`src/rtl/irq_controller_if.sv`:
```
// irq_controller_if: CPU MEM-stage register bus into the interrupt controller
interface irq_controller_if;
  logic        rd;
  logic        wr;
  logic [31:0] addr;
  logic [31:0] wdata;
  logic [31:0] rdata;
  modport master (output rd, wr, addr, wdata, input rdata);
  modport slave (input rd, wr, addr, wdata, output rdata);
endinterface

```
`src/rtl/irq_controller.sv`:
```
// irq_controller: edge-captured, fixed-priority interrupt controller with EOI-gated service
module irq_controller #(
  parameter int          NUM_SRC   = 4,
  parameter logic [31:0] BASE_ADDR = 32'h4000_0030
) (
  input  logic                 sysclk,
  input  logic                 reset,
  input  logic [NUM_SRC-1:0]   src_irq,
  irq_controller_if.slave      bus,
  input  logic                 PC_31,
  output logic                 irqout,
  output logic [2:0]           irq_id
);
  typedef enum logic [1:0] {IDLE, REQ, SERVICE} state_t;
  state_t             r_state;
  logic [NUM_SRC-1:0] r_src_d, r_pending, r_enable;
  logic               r_irqout, r_in_service;
  logic [2:0]         r_irq_id;
  logic               w_sel, w_wr_pend, w_wr_en, w_eoi, w_acc, w_id_live;
  logic [1:0]         w_off;
  logic [NUM_SRC-1:0] w_rise, w_pe, w_clr, w_id_mask, w_pend_nxt;
  logic [2:0]         w_first;
  logic               w_unused;
  assign w_sel      = bus.addr[31:4] == BASE_ADDR[31:4];
  assign w_off      = bus.addr[3:2];
  assign w_wr_pend  = bus.wr && w_sel && w_off == 2'd0;
  assign w_wr_en    = bus.wr && w_sel && w_off == 2'd1;
  assign w_eoi      = bus.wr && w_sel && w_off == 2'd3;
  assign w_rise     = src_irq & ~r_src_d;
  assign w_pe       = r_pending & r_enable;
  assign w_clr      = w_wr_pend ? bus.wdata[NUM_SRC-1:0] : '0;
  assign w_id_mask  = NUM_SRC'(1) << r_irq_id;
  assign w_id_live  = |(w_id_mask & w_pe);
  assign w_acc      = r_state == REQ && PC_31;
  // a rise beats W1C, but acceptance of the in-flight source beats a same-cycle rise
  assign w_pend_nxt = ((r_pending & ~w_clr) | w_rise) & ~(w_acc ? w_id_mask : '0);
  assign w_unused   = &{1'b0, bus.addr[1:0], bus.wdata};
  always_comb begin
    w_first = '0;
    for (int i = NUM_SRC - 1; i >= 0; i--)
      if (w_pe[i]) w_first = 3'(i);
  end
  always_comb
    bus.rdata = !(bus.rd && w_sel) ? 32'd0 :
                w_off == 2'd0      ? 32'(r_pending) :
                w_off == 2'd1      ? 32'(r_enable) :
                w_off == 2'd2      ? {r_in_service, 28'd0, r_irq_id} : 32'd0;
  always_ff @(posedge sysclk) begin
    r_src_d <= src_irq;
    if (reset) begin
      r_pending    <= '0;
      r_enable     <= '0;
      r_state      <= IDLE;
      r_irqout     <= 1'b0;
      r_irq_id     <= '0;
      r_in_service <= 1'b0;
    end else begin
      r_pending <= w_pend_nxt;
      if (w_wr_en) r_enable <= bus.wdata[NUM_SRC-1:0];
      case (r_state)
        IDLE: if (|w_pe && !PC_31) begin
          r_state  <= REQ;
          r_irq_id <= w_first;
          r_irqout <= 1'b1;
        end
        REQ: if (PC_31) begin
          r_state      <= SERVICE;
          r_irqout     <= 1'b0;
          r_in_service <= 1'b1;
        end else if (!w_id_live) begin
          r_state  <= IDLE;
          r_irqout <= 1'b0;
        end
        default: if (w_eoi) begin
          r_state      <= IDLE;
          r_in_service <= 1'b0;
        end
      endcase
    end
  end
  assign irqout = r_irqout;
  assign irq_id = r_irq_id;
endmodule
```
`src/flat_wrapper.sv`:
```
// flat-port wrapper written by rule: the top's interface ports become plain ports
module irq_controller_flat 
#(
  parameter int          NUM_SRC   = 4,
  parameter logic [31:0] BASE_ADDR = 32'h4000_0030
)
  (sysclk, reset, src_irq, PC_31, irqout, irq_id, bus_rd, bus_wr, bus_addr, bus_wdata, bus_rdata);
  irq_controller_if bus_i ();
  input  logic sysclk;
  input  logic reset;
  input  logic [NUM_SRC-1:0] src_irq;
  input  logic PC_31;
  output logic irqout;
  output logic [2:0] irq_id;
  input wire logic [$bits(bus_i.rd)-1:0] bus_rd;
  input wire logic [$bits(bus_i.wr)-1:0] bus_wr;
  input wire logic [$bits(bus_i.addr)-1:0] bus_addr;
  input wire logic [$bits(bus_i.wdata)-1:0] bus_wdata;
  output wire logic [$bits(bus_i.rdata)-1:0] bus_rdata;
  assign bus_i.rd = bus_rd;
  assign bus_i.wr = bus_wr;
  assign bus_i.addr = bus_addr;
  assign bus_i.wdata = bus_wdata;
  assign bus_rdata = bus_i.rdata;
  irq_controller #(.NUM_SRC(NUM_SRC), .BASE_ADDR(BASE_ADDR)) u_core (.sysclk(sysclk), .reset(reset), .src_irq(src_irq), .bus(bus_i), .PC_31(PC_31), .irqout(irqout), .irq_id(irq_id));
endmodule
```
`config.mk`:
```
export PLATFORM = ihp-sg13g2
export DESIGN_NAME = irq_controller_flat
export DESIGN_NICKNAME = d
export VERILOG_FILES = /design/src/rtl/irq_controller_if.sv /design/src/rtl/irq_controller.sv /design/src/flat_wrapper.sv
export SDC_FILE = /design/constraint.sdc
export NUM_CORES = 1
export LEC_CHECK = 0
export BUFFER_PORTS_ARGS = -buffer_cell sg13g2_buf_2
export CELL_PAD_IN_SITES_DETAIL_PLACEMENT = 0
export CELL_PAD_IN_SITES_GLOBAL_PLACEMENT = 1
export CORE_MARGIN = 22
export CORE_UTILIZATION = 29
export CTS_CLUSTER_SIZE = 6
export DETAILED_ROUTE_END_ITERATION = 6
export GPL_TIMING_DRIVEN = 0
export MAX_ROUTING_LAYER = Metal4
export PLACE_DENSITY_LB_ADDON = 0.1
export SETUP_SLACK_MARGIN = 0.2
export SLEW_MARGIN = 5
export SYNTH_ARGS = -nofsm -noshare
export SYNTH_HDL_FRONTEND = slang
export SYNTH_SLANG_ARGS = --single-unit
```
`constraint.sdc`:
```
create_clock -name sysclk -period 1.77 [get_ports sysclk]
set_input_delay 0.354 -clock sysclk [delete_from_list [all_inputs] [get_ports sysclk]]
set_output_delay 0.354 -clock sysclk [all_outputs]
set_load 0.03 [all_outputs]
```
==> summary.md, run 1 <==
| Metric | Value |
|---|---|
| Routed Metal3 length | 2940 µm |
| Wl on Metal2 | 2930 µm |
| Die W | 131 µm |
| Max-cap viol count | 0 |
| Top Family by Delay on Critical Path | simple AND/OR/NAND/NOR gates |
| Fin area | 3210 µm² |
| DRT iter0 DRCs | 54 |
| Die Height | 131 µm |
| Port Buffer Count | 50 |
| CTS Hold Bufs | 0 |
| Sequential area share after synthesis | 0.397 |
| Average vias per placed instance | 4.64 |
| Outcome | finished clean |
| HP Class | in2reg |
| Layout cell share with drive strength beyond 1 | 0.231 |
| Max-fanout violation count | 0 |
| DR DRC count | 0 |
| CTS tree | done |
| Overflow after GRT | 0 |
| Max Clock Skew | 0.00102 ns |
| Arrival time worst endpoint | 1.30 ns |
| Initial antenna violation count | 0 |
| Worst-path maximum fanout | 3 |
| Tot Pwr | 893 µW |
| VDD IR-drop max | 0.765 mV |
| Worst skew pair latency | 0.19 ns |
| Core Area | 7260 µm² |
| Num Clock Sinks | 18 |
| Std cell rows | 22 |
| Detailed Route WL | 6000 µm |
| Avg Inst Size Synth | 13.7 µm² |
| Crit Path Class | in2out |
| Length of the first detailed-routing pass in iterations | 4 |
| H-tree levels | 2 |
| GRT Total Usage | 0.0671 |
| CP Launch Type | input port |
| Slew margin rel. | 0.862 |
| Peak Freq | 0.606 GHz |
| Max-slew violations | 0 |
| Tap Cells | 0 |
| Slew @ Worst Pin | 0.347 ns |
| Layout Nets | 341 |
| Warnings from Yosys | 1 |
| Max layer used | Metal4 |
| Final hold viol count | 0 |
| Vias in the first global route | 1331 |
| CP bufs+invs | 4 |
| HPWL Detailed | 5130 µm |
| Diodes inserted | 0 |
| Vias | 1243 |
| Clock root cell | buf_4 |
| Top-Level Pins | 109 |
| First-pass GRT wire length | 8880 µm |
| Finished Layout Cells | 268 |
| Synthesized instance count | 162 |
| Post-Place Setup Slack | -0.113 ns |
| Routability cong. | 0.715 |
| Post-DR wirelength/cell | 22.4 µm |
| Worst setup EP type | primary output |
| Fin crit share | 0.932 |
| Die ar. | 17300 µm² |
| Metal4 routed WL | 126 µm |
| CTS Buffer Depth | 2 |
| Critical-path cell list | buf_16 -> nor4_2 -> nand4_1 -> buf_2 -> nor4_2 -> buf_1 -> nor2b_1 -> buf_2 |
| Leak | 262 nW |
| CTS clk-pin slew, worst paths | 0.04 ns |
| RSZ-0062 raised after global routing | true |
| DP Area | 3000 µm² |
| Slowest-stage cell, CP | nor4_2 |
| Min Tclk post-route | 1.65 ns |
| Post-Syn Area | 2220 µm² |
| PD cells | 278 nW/µm² |
| Final worst setup slack | 0.121 ns |
| Fill cell count | 485 |
| Critical path required time | 1.42 ns |
| Max stage delay on crit path | 0.20 ns |
| Synth Register Bits | 18 |
| Layout Area Growth over Synthesis | 44.7% |
| Yosys cell types | 26 |
| CTS buffer count | 5 |
| Largest net degree at the start of global routing | 9 |
| DRT antenna net count | 0 |
| Initial Util | 0.305 |
| Final Setup Violations | 0 |
| Cells after DPL | 257 |
==> logic make-up after synthesis <==
kind of cell | count (synthesis) | share of synthesized area
AOI/OAI and AO/OA | 36 | 0.158
buffers and inverters | 36 | 0.116
DFF | 18 | 0.397
muxes | 4 | 0.0417
other | 2 | 0.00654
and+or+nand+nor | 66 | 0.280
==> worst register-to-register path: stages, from the launching register on <==
cell	delay, ns
dfrbpq_1	0.24
inv_1	0.11
mux4_1	0.26
a22oi_1	0.13
nand3b_1	0.14
a21o_1	0.13
==> synthesized netlist by cell type <==
cell type | n | share of area
tiehi | 1 | 0.0033
mux2_1 | 3 | 0.025
a21o_1 | 4 | 0.023
nor4_1 | 7 | 0.034
mux4_1 | 1 | 0.017
buf_4 | 1 | 0.0065
nor3_2 | 1 | 0.0074
nand4_1 | 2 | 0.0098
or4_1 | 1 | 0.0065
dfrbpq_1 | 18 | 0.40
nand2b_1 | 5 | 0.020
and2_1 | 8 | 0.033
o21ai_1 | 9 | 0.037
nor2_1 | 13 | 0.043
buf_1 | 29 | 0.095
inv_1 | 6 | 0.015
a22oi_1 | 5 | 0.024
and4_1 | 1 | 0.0065
nand3_1 | 6 | 0.025
nor2b_1 | 13 | 0.053
nand3b_1 | 2 | 0.011
nor4_2 | 1 | 0.0098
nor3_1 | 2 | 0.0082
tielo | 1 | 0.0033
a21oi_1 | 18 | 0.074
nand2_1 | 4 | 0.013
==> layout make-up <==
type	count	area, µm²	share of cell area
Multi-Input combinational cell	106	1100	0.342
Sequential cell	18	882	0.275
Timing Repair Buffer	55	557	0.173
Tie cell	46	334	0.104
Buffer	30	225	0.0701
Clock buffer	5	72.6	0.0226
Inverter	6	32.7	0.0102
Clock inverter	2	10.9	0.00339
==> registers in the layout (all words and copies together), names as in the netlist <==
signal / count
u_core.irq_id: 2
u_core.r_in_service: 1
u_core.irqout: 1
u_core.r_state: 2
u_core.r_pending: 4
u_core.r_enable: 4
u_core.r_src_d: 4
==> cell usage in the layout (no fill, tap or decap), types with 3 or more instances in the layout <==
| cell type | netlist | routed |
|---|---|---|
| nor4_1 | 7 | 4 |
| o21ai_1 | 9 | 9 |
| a22oi_1 | 5 | 5 |
| dfrbpq_1 | 18 | 18 |
| a21o_1 | 4 | 4 |
| nand3_1 | 6 | 6 |
| buf_2 | 0 | 48 |
| nor2b_1 | 13 | 13 |
| buf_4 | 1 | 6 |
| mux2_1 | 3 | 3 |
| tielo | 1 | 28 |
| buf_1 | 29 | 33 |
| and2_1 | 8 | 8 |
| a21oi_1 | 18 | 18 |
| nand2b_1 | 5 | 5 |
| inv_1 | 6 | 8 |
| nand2_1 | 4 | 4 |
| nor2_1 | 13 | 13 |
| nor4_2 | 1 | 4 |
| tiehi | 1 | 18 |
==> metal layers <==
layer	vias to the layer above	GRT usage
Metal1	714	-
Metal2	519	0.111
Metal3	10	0.0845
Metal4	0	0
Metal5	-	-
==> report_power, final <==
group          total [mW]  switching (mW)  internal, mW
logic               0.124          0.0733        0.0503
clock network       0.207           0.100         0.107
registers           0.562         0.00466         0.557
total               0.893           0.178         0.715
==> stage by stage <==
| step | hold slack [ns] | util | setup TNS, ns |
|---|---|---|---|
| floorplan | 0.284 | - | 0 |
| global placement | 0.320 | 0.412 | -0.287 |
| detailed placement | 0.312 | 0.413 | -0.398 |
| CTS | 0.245 | 0.440 | 0 |
| global route | 0.236 | 0.442 | 0 |
| finish | 0.254 | 0.442 | 0 |
==> timing repair <==
item	CTS	global route
endpoints found under the setup margin	5	5
resized for setup	8	0
pin swaps	7	2
setup buffers	2	2
==> final timing paths <==
path / start / end / slack [ns] / depth (start not counted)
min reg2reg: u_core.r_in_service / u_core.r_in_service / 0.32 / 2
max: bus_addr[15] / bus_rdata[1] / 0.12 / 8
max reg2reg: u_core.irq_id[1] / u_core.r_state[0] / 0.66 / 5
min: src_irq[2] / u_core.r_src_d[2] / 0.25 / 1
Note: power is estimated with default switching activity, not from simulation.
==> run 2: changes to the inputs <==
--- a/config.mk
+++ b/config.mk
@@ -15,6 +15,7 @@
 export GPL_TIMING_DRIVEN = 0
 export MAX_ROUTING_LAYER = Metal4
 export PLACE_DENSITY_LB_ADDON = 0.1
+export RECOVER_POWER = 25
 export SETUP_SLACK_MARGIN = 0.2
 export SLEW_MARGIN = 5
 export SYNTH_ARGS = -nofsm -noshare
==> summary.md, run 2 (same netlist as run 1, synthesis figures left out) <==
| Metric | Value |
|---|---|
| Worst-path maximum fanout | 3 (unchanged) |
| Min Tclk post-route | 1.65 ns (-0.000647 ns) |
| Max Clock Skew | 0.00102 ns (+0.0000000600 ns) |
| Port Buffer Count | 50 (unchanged) |
| Total Negative Setup Slacks | 0 ns (unchanged) |
| PD cells | 279 nW/µm² (+0.20%) |
| Clock Power Share | 0.233 (about the same) |
| Post-DR wirelength/cell | 22.4 µm (+0.18%) |
| Layout cell share with drive strength beyond 1 | 0.216 (-0.0149) |
| VDD IR-drop max | 0.767 mV (+0.26%) |
| Initial antenna violation count | 0 (unchanged) |
| Layout Nets | 341 (unchanged) |
| Peak Freq | 0.607 GHz (about the same) |
| Crit Path Class | in2out |
| Combinational share of power | 0.138 (about the same) |
| Most frequent cells in the layout | buf_2 (44), buf_1 (37), tielo (28) |
| Core Area | 7260 µm² (unchanged) |
| Depth of the worst register-to-register path | 5 (unchanged) |
| Final worst setup slack | 0.121 ns (+0.000647 ns) |
| RR Endpoint | u_core.r_state[0] |
| Outcome | finished clean |
| Die ar. | 17300 µm² (unchanged) |
| Clock root cell | buf_4 |
| Average vias per placed instance | 4.65 (+0.16%) |
| Std cell rows | 22 (unchanged) |
| DRT iter0 DRCs | 53 (-1.9%) |
| Worst skew pair latency | 0.19 ns (about the same) |
| DR DRC count | 0 (unchanged) |
| H-tree levels | 2 (unchanged) |
| Max-fanout violation count | 0 (unchanged) |
| Vias in the first global route | 1331 (unchanged) |
| Leak | 261 nW (-0.12%) |
| R2R Path Start | u_core.irq_id[1] |
| Tap Cells | 0 (unchanged) |
| Detailed Route WL | 6010 µm (+0.18%) |
| Final hold viol count | 0 (unchanged) |
| Top-Level Pins | 109 (unchanged) |
| Max-slew violations | 0 (unchanged) |
| P_sw | 178 µW (+0.23%) |
| CTS Buffer Depth | 2 (unchanged) |
| Hold_ws | 0.253 ns (-0.000212 ns) |
| Hold wc startpoint | src_irq[2] |
| Diodes inserted | 0 (unchanged) |
| HP Class | in2reg |
| Worst setup EP type | primary output |
| Num Clock Sinks | 18 (unchanged) |
| Max-cap viol count | 0 (unchanged) |
| CP Launch Type | input port |
| Die Height | 131 µm (unchanged) |
| CTS tree | done |
| Switch share | 0.200 (+0.000517) |
| Length of the first detailed-routing pass in iterations | 4 (unchanged) |
| Hold Crit Endpoint | u_core.r_src_d[2] |
| Vias | 1245 (+0.16%) |
| CTS buffer count | 5 (unchanged) |
| Share of power burned in registers | 0.629 (about the same) |
| Fin crit share | 0.931 (about the same) |
| Initial Util | 0.305 (unchanged) |
| Slew margin rel. | 0.862 (about the same) |
| Final Setup Violations | 0 (unchanged) |
| Pint | 714 µW (about the same) |
| Critical path required time | 1.42 ns (about the same) |
| CTS clk-pin slew, worst paths | 0.04 ns (about the same) |
| DRT antenna net count | 0 (unchanged) |
| CTS Hold Bufs | 0 (unchanged) |
| Overflow after GRT | 0 (unchanged) |
| Arrival time worst endpoint | 1.29 ns (about the same) |
| Layout Area Growth over Synthesis | 44.4% |
| Post-Place Setup Slack | -0.113 ns (unchanged) |
| First-pass GRT wire length | 8880 µm (unchanged) |
| Hold-critical path depth | 1 (unchanged) |
| Slew @ Worst Pin | 0.347 ns (+0.0000668 ns) |
| GRT Total Usage | 0.0671 (unchanged) |
| Die W | 131 µm (unchanged) |
| RSZ-0062 raised after global routing | true |
| Routability cong. | 0.715 (unchanged) |
| Largest registers | u_core.r_enable x4, u_core.r_pending x4, u_core.r_src_d x4 |
| Worst reg2reg setup slack | 0.66 ns (about the same) |
| HPWL Detailed | 5130 µm (unchanged) |
| Commonest non-fill, non-tap cell in the layout | buf_2 |
| Largest net degree at the start of global routing | 9 (unchanged) |
[run 2: changes by cell type in the layout (fill, tap and decap cells not counted)]
cell and change:
buf_1 +4, buf_2 -4
[run 2: critical path, cell delays in order]
cell and delay, ns:
buf_16 0.06, nor4_2 0.13, nand4_1 0.10, buf_2 0.11
nor4_2 0.20, buf_1 0.12, nor2b_1 0.09, buf_2 0.13
[run 2: worst max path at each step]
stage	startpoint	endpoint	slack [ns]
2_1_floorplan	bus_addr[17]	bus_rdata[2]	0.18
3_3_place_gp	bus_addr[17]	bus_rdata[31]	-0.09
3_5_place_dp	bus_addr[17]	bus_rdata[31]	-0.11
4_1_cts	bus_addr[15]	bus_rdata[31]	0.15
5_1_grt	bus_addr[15]	bus_rdata[0]	0.02
6_report	bus_addr[15]	bus_rdata[0]	0.12
[run 2: routing by layer]
| layer | vias to the layer above | global-route usage | routed length [µm] |
|---|---|---|---|
| Metal5 | - | - | 0 |
| Metal4 | 0 | 0 | 89 |
| Metal3 | 8 | 0.0845 | 2930 |
| Metal2 | 523 | 0.111 | 2990 |
| Metal1 | 714 | - | - |
[run 2: what timing repair did]
action / 4_1_cts / 5_1_grt
gates resized for setup: 8 / 0
gates cloned: 0 / 0
setup endpoints to repair: 5 / 5
pin swaps: 7 / 2
endpoints found under the hold margin: 0 / 0
setup buffers: 2 / 2
[run 2: power groups by stage]
stage / sequential (mW) / clock (mW) / combinational [mW]
finish: 0.562 / 0.208 / 0.123
global route: 0.562 / 0.236 / 0.135
CTS: 0.561 / 0.218 / 0.119
detailed placement: 0.568 / 0 / 0.112
global placement: 0.568 / 0 / 0.111
floorplan: 0.566 / 0 / 0.0711
[run 2: final cells by class]
cell class | instances | area (µm²)
repair buffers | 55 | 550
plain buffers | 30 | 225
clock inverters | 2 | 10.9
fillers | 488 | 4060
flip-flops and latches | 18 | 882
clock buffers | 5 | 72.6
tie cells | 46 | 334
multi-input cells | 106 | 1100
inverters | 6 | 32.7
[run 2: stage by stage]
stage | power (mW) | utilization | instances | instance area (µm²)
after floorplan | 0.637 | - | 206 | 2540
after global placement | 0.679 | 0.412 | 256 | 2990
after CTS | 0.898 | 0.440 | 266 | 3200
after global routing | 0.933 | 0.441 | 268 | 3200
after detailed placement | 0.680 | 0.413 | 257 | 3000
final | 0.893 | 0.441 | 268 | 3200
==> run 3: changes to the inputs <==
==> constraint.sdc (replaced) <==
create_clock -name sysclk -period 1.77 [get_ports sysclk]
set_input_delay 0.354 -clock sysclk [delete_from_list [all_inputs] [get_ports sysclk]]
set_output_delay 0.354 -clock sysclk [all_outputs]
set_load 0.01 [all_outputs]
==> summary.md, run 3 (same netlist as run 1, synthesis figures left out) <==
| Metric | Value |
|---|---|
| CTS tree | done |
| Slew margin rel. | 0.862 (unchanged) |
| HP Class | in2reg |
| Commonest non-fill, non-tap cell in the layout | buf_2 |
| DRT iter0 DRCs | 53 (unchanged) |
| Num Clock Sinks | 18 (unchanged) |
| Length of the first detailed-routing pass in iterations | 4 (unchanged) |
| Final hold viol count | 0 (unchanged) |
| Port Buffer Count | 50 (unchanged) |
| Setup crit start | bus_addr[15] |
| First-pass GRT wire length | 8880 µm (unchanged) |
| Largest net degree at the start of global routing | 9 (unchanged) |
| Metal2 usage | 0.111 (unchanged) |
| Worst setup EP type | primary output |
| Detailed Route WL | 6010 µm (about the same) |
| Std cell rows | 22 (unchanged) |
| Layout cell share with drive strength beyond 1 | 0.216 (unchanged) |
| H-tree levels | 2 (unchanged) |
| Fin area | 3190 µm² (-0.45%) |
| HPWL Detailed | 5130 µm (unchanged) |
| Metal4 global-route usage | 0 (unchanged) |
| Average vias per placed instance | 4.65 (unchanged) |
| DR DRC count | 0 (unchanged) |
| Depth of the worst register-to-register path | 5 (unchanged) |
| Core Area | 7260 µm² (unchanged) |
| Final Setup Violations | 0 (unchanged) |
| Worst skew pair latency | 0.19 ns (about the same) |
| Max Clock Skew | 0.00102 ns (unchanged) |
| DP Area | 3000 µm² (unchanged) |
| R2R Path Start | u_core.irq_id[1] |
| Critical path required time | 1.42 ns (about the same) |
| Die Height | 131 µm (unchanged) |
| Hold-critical path depth | 1 (unchanged) |
| Top-Level Pins | 109 (unchanged) |
| Min Tclk post-route | 1.62 ns (-0.0310 ns) |
| Clock root cell | buf_4 |
| Die ar. | 17300 µm² (unchanged) |
| Post-DR wirelength/cell | 22.4 µm (about the same) |
| Max-fanout violation count | 0 (unchanged) |
| Global routing's busiest layer | Metal2 |
| DRT antenna net count | 0 (unchanged) |
| Diodes inserted | 0 (unchanged) |
| Metal3 usage | 0.0845 (unchanged) |
| PD cells | 273 nW/µm² (-2.1%) |
| Tap Cells | 0 (unchanged) |
| CTS buffer count | 5 (unchanged) |
| Peak Freq | 0.618 GHz (+1.9%) |
| Most frequent cells in the layout | buf_2 (45), buf_1 (37), tielo (28) |
| Arrival time worst endpoint | 1.26 ns (-0.03 ns) |
| Largest registers | u_core.r_enable x4, u_core.r_pending x4, u_core.r_src_d x4 |
| Initial Util | 0.305 (unchanged) |
| Vias in the first global route | 1331 (unchanged) |
| Leak | 261 nW (about the same) |
| Max-cap viol count | 0 (unchanged) |
| CP Launch Type | input port |
| Layout Area Growth over Synthesis | 43.7% |
| Initial antenna violation count | 0 (unchanged) |
| Routability cong. | 0.715 (unchanged) |
| Vias | 1245 (unchanged) |
| Crit Path Class | in2out |
| Hold wc startpoint | src_irq[2] |
| Worst reg2reg setup slack | 0.66 ns (about the same) |
| Tot Pwr | 870 µW (-2.6%) |
| Slew @ Worst Pin | 0.347 ns (unchanged) |
| Overflow after GRT | 0 (unchanged) |
| Outcome | finished clean |
| Max-slew violations | 0 (unchanged) |
| RSZ-0062 raised after global routing | true |
| CTS Buffer Depth | 2 (unchanged) |
| Fin crit share | 0.914 (-0.0175) |
| CTS clk-pin slew, worst paths | 0.04 ns (about the same) |
| Die W | 131 µm (unchanged) |
| Post-Place Setup Slack | -0.0819 ns (+0.0311 ns) |
| GRT Total Usage | 0.0671 (unchanged) |
| Final worst setup slack | 0.152 ns (+0.0310 ns) |
| Worst-path maximum fanout | 3 (unchanged) |
| VDD IR-drop max | 0.756 mV (-1.4%) |
| Layout Nets | 341 (unchanged) |
run 3: path summary, 6_finish.rpt:
kind | end
setup / recovery | bus_rdata[0]
setup reg to reg | u_core.r_state[0]
hold / removal | u_core.r_src_d[2]
hold reg to reg | u_core.r_in_service
run 3: critical path: stages:
cell and delay [ns]:
buf_16 0.06, nor4_2 0.13, nand4_1 0.10, buf_2 0.11
nor4_2 0.20, buf_1 0.12, nor2b_1 0.09, buf_2 0.10
run 3: power breakdown:
part           switching, mW  internal, mW
Combinational         0.0507        0.0494
Clock                  0.100         0.107
Sequential           0.00468         0.557
Total                  0.156         0.714
run 3: stage by stage:
| stage | cells | util | hold slack, ns | TNS [ns] |
|---|---|---|---|---|
| floorplan | 206 | - | 0.284 | 0 |
| global placement | 256 | 0.412 | 0.320 | -0.131 |
| detailed placement | 257 | 0.413 | 0.312 | -0.242 |
| CTS | 266 | 0.438 | 0.245 | 0 |
| global route | 268 | 0.439 | 0.236 | 0 |
| finish | 268 | 0.439 | 0.253 | 0 |
run 3: timing repair:
item,in CTS,in global routing
gates resized for setup,6,0
setup endpoints to repair,5,5
hold buffers,0,0
setup buffers,2,2
hold endpoints to repair,0,0
pin swaps,7,2
run 3: routing by layer:
metal	vias up	wire (µm)
Metal1	714	-
Metal2	523	2990
Metal3	8	2940
Metal4	0	89
Metal5	-	0
run 3: area by class of cell:
type	instances	area (µm²)
tie	46	334
sequential	18	882
fill	490	4080
inverter	6	32.7
clock inverter	2	10.9
multi-input combinational	106	1100
clock buffer	5	72.6
timing repair buffer	55	535
buffer	30	225
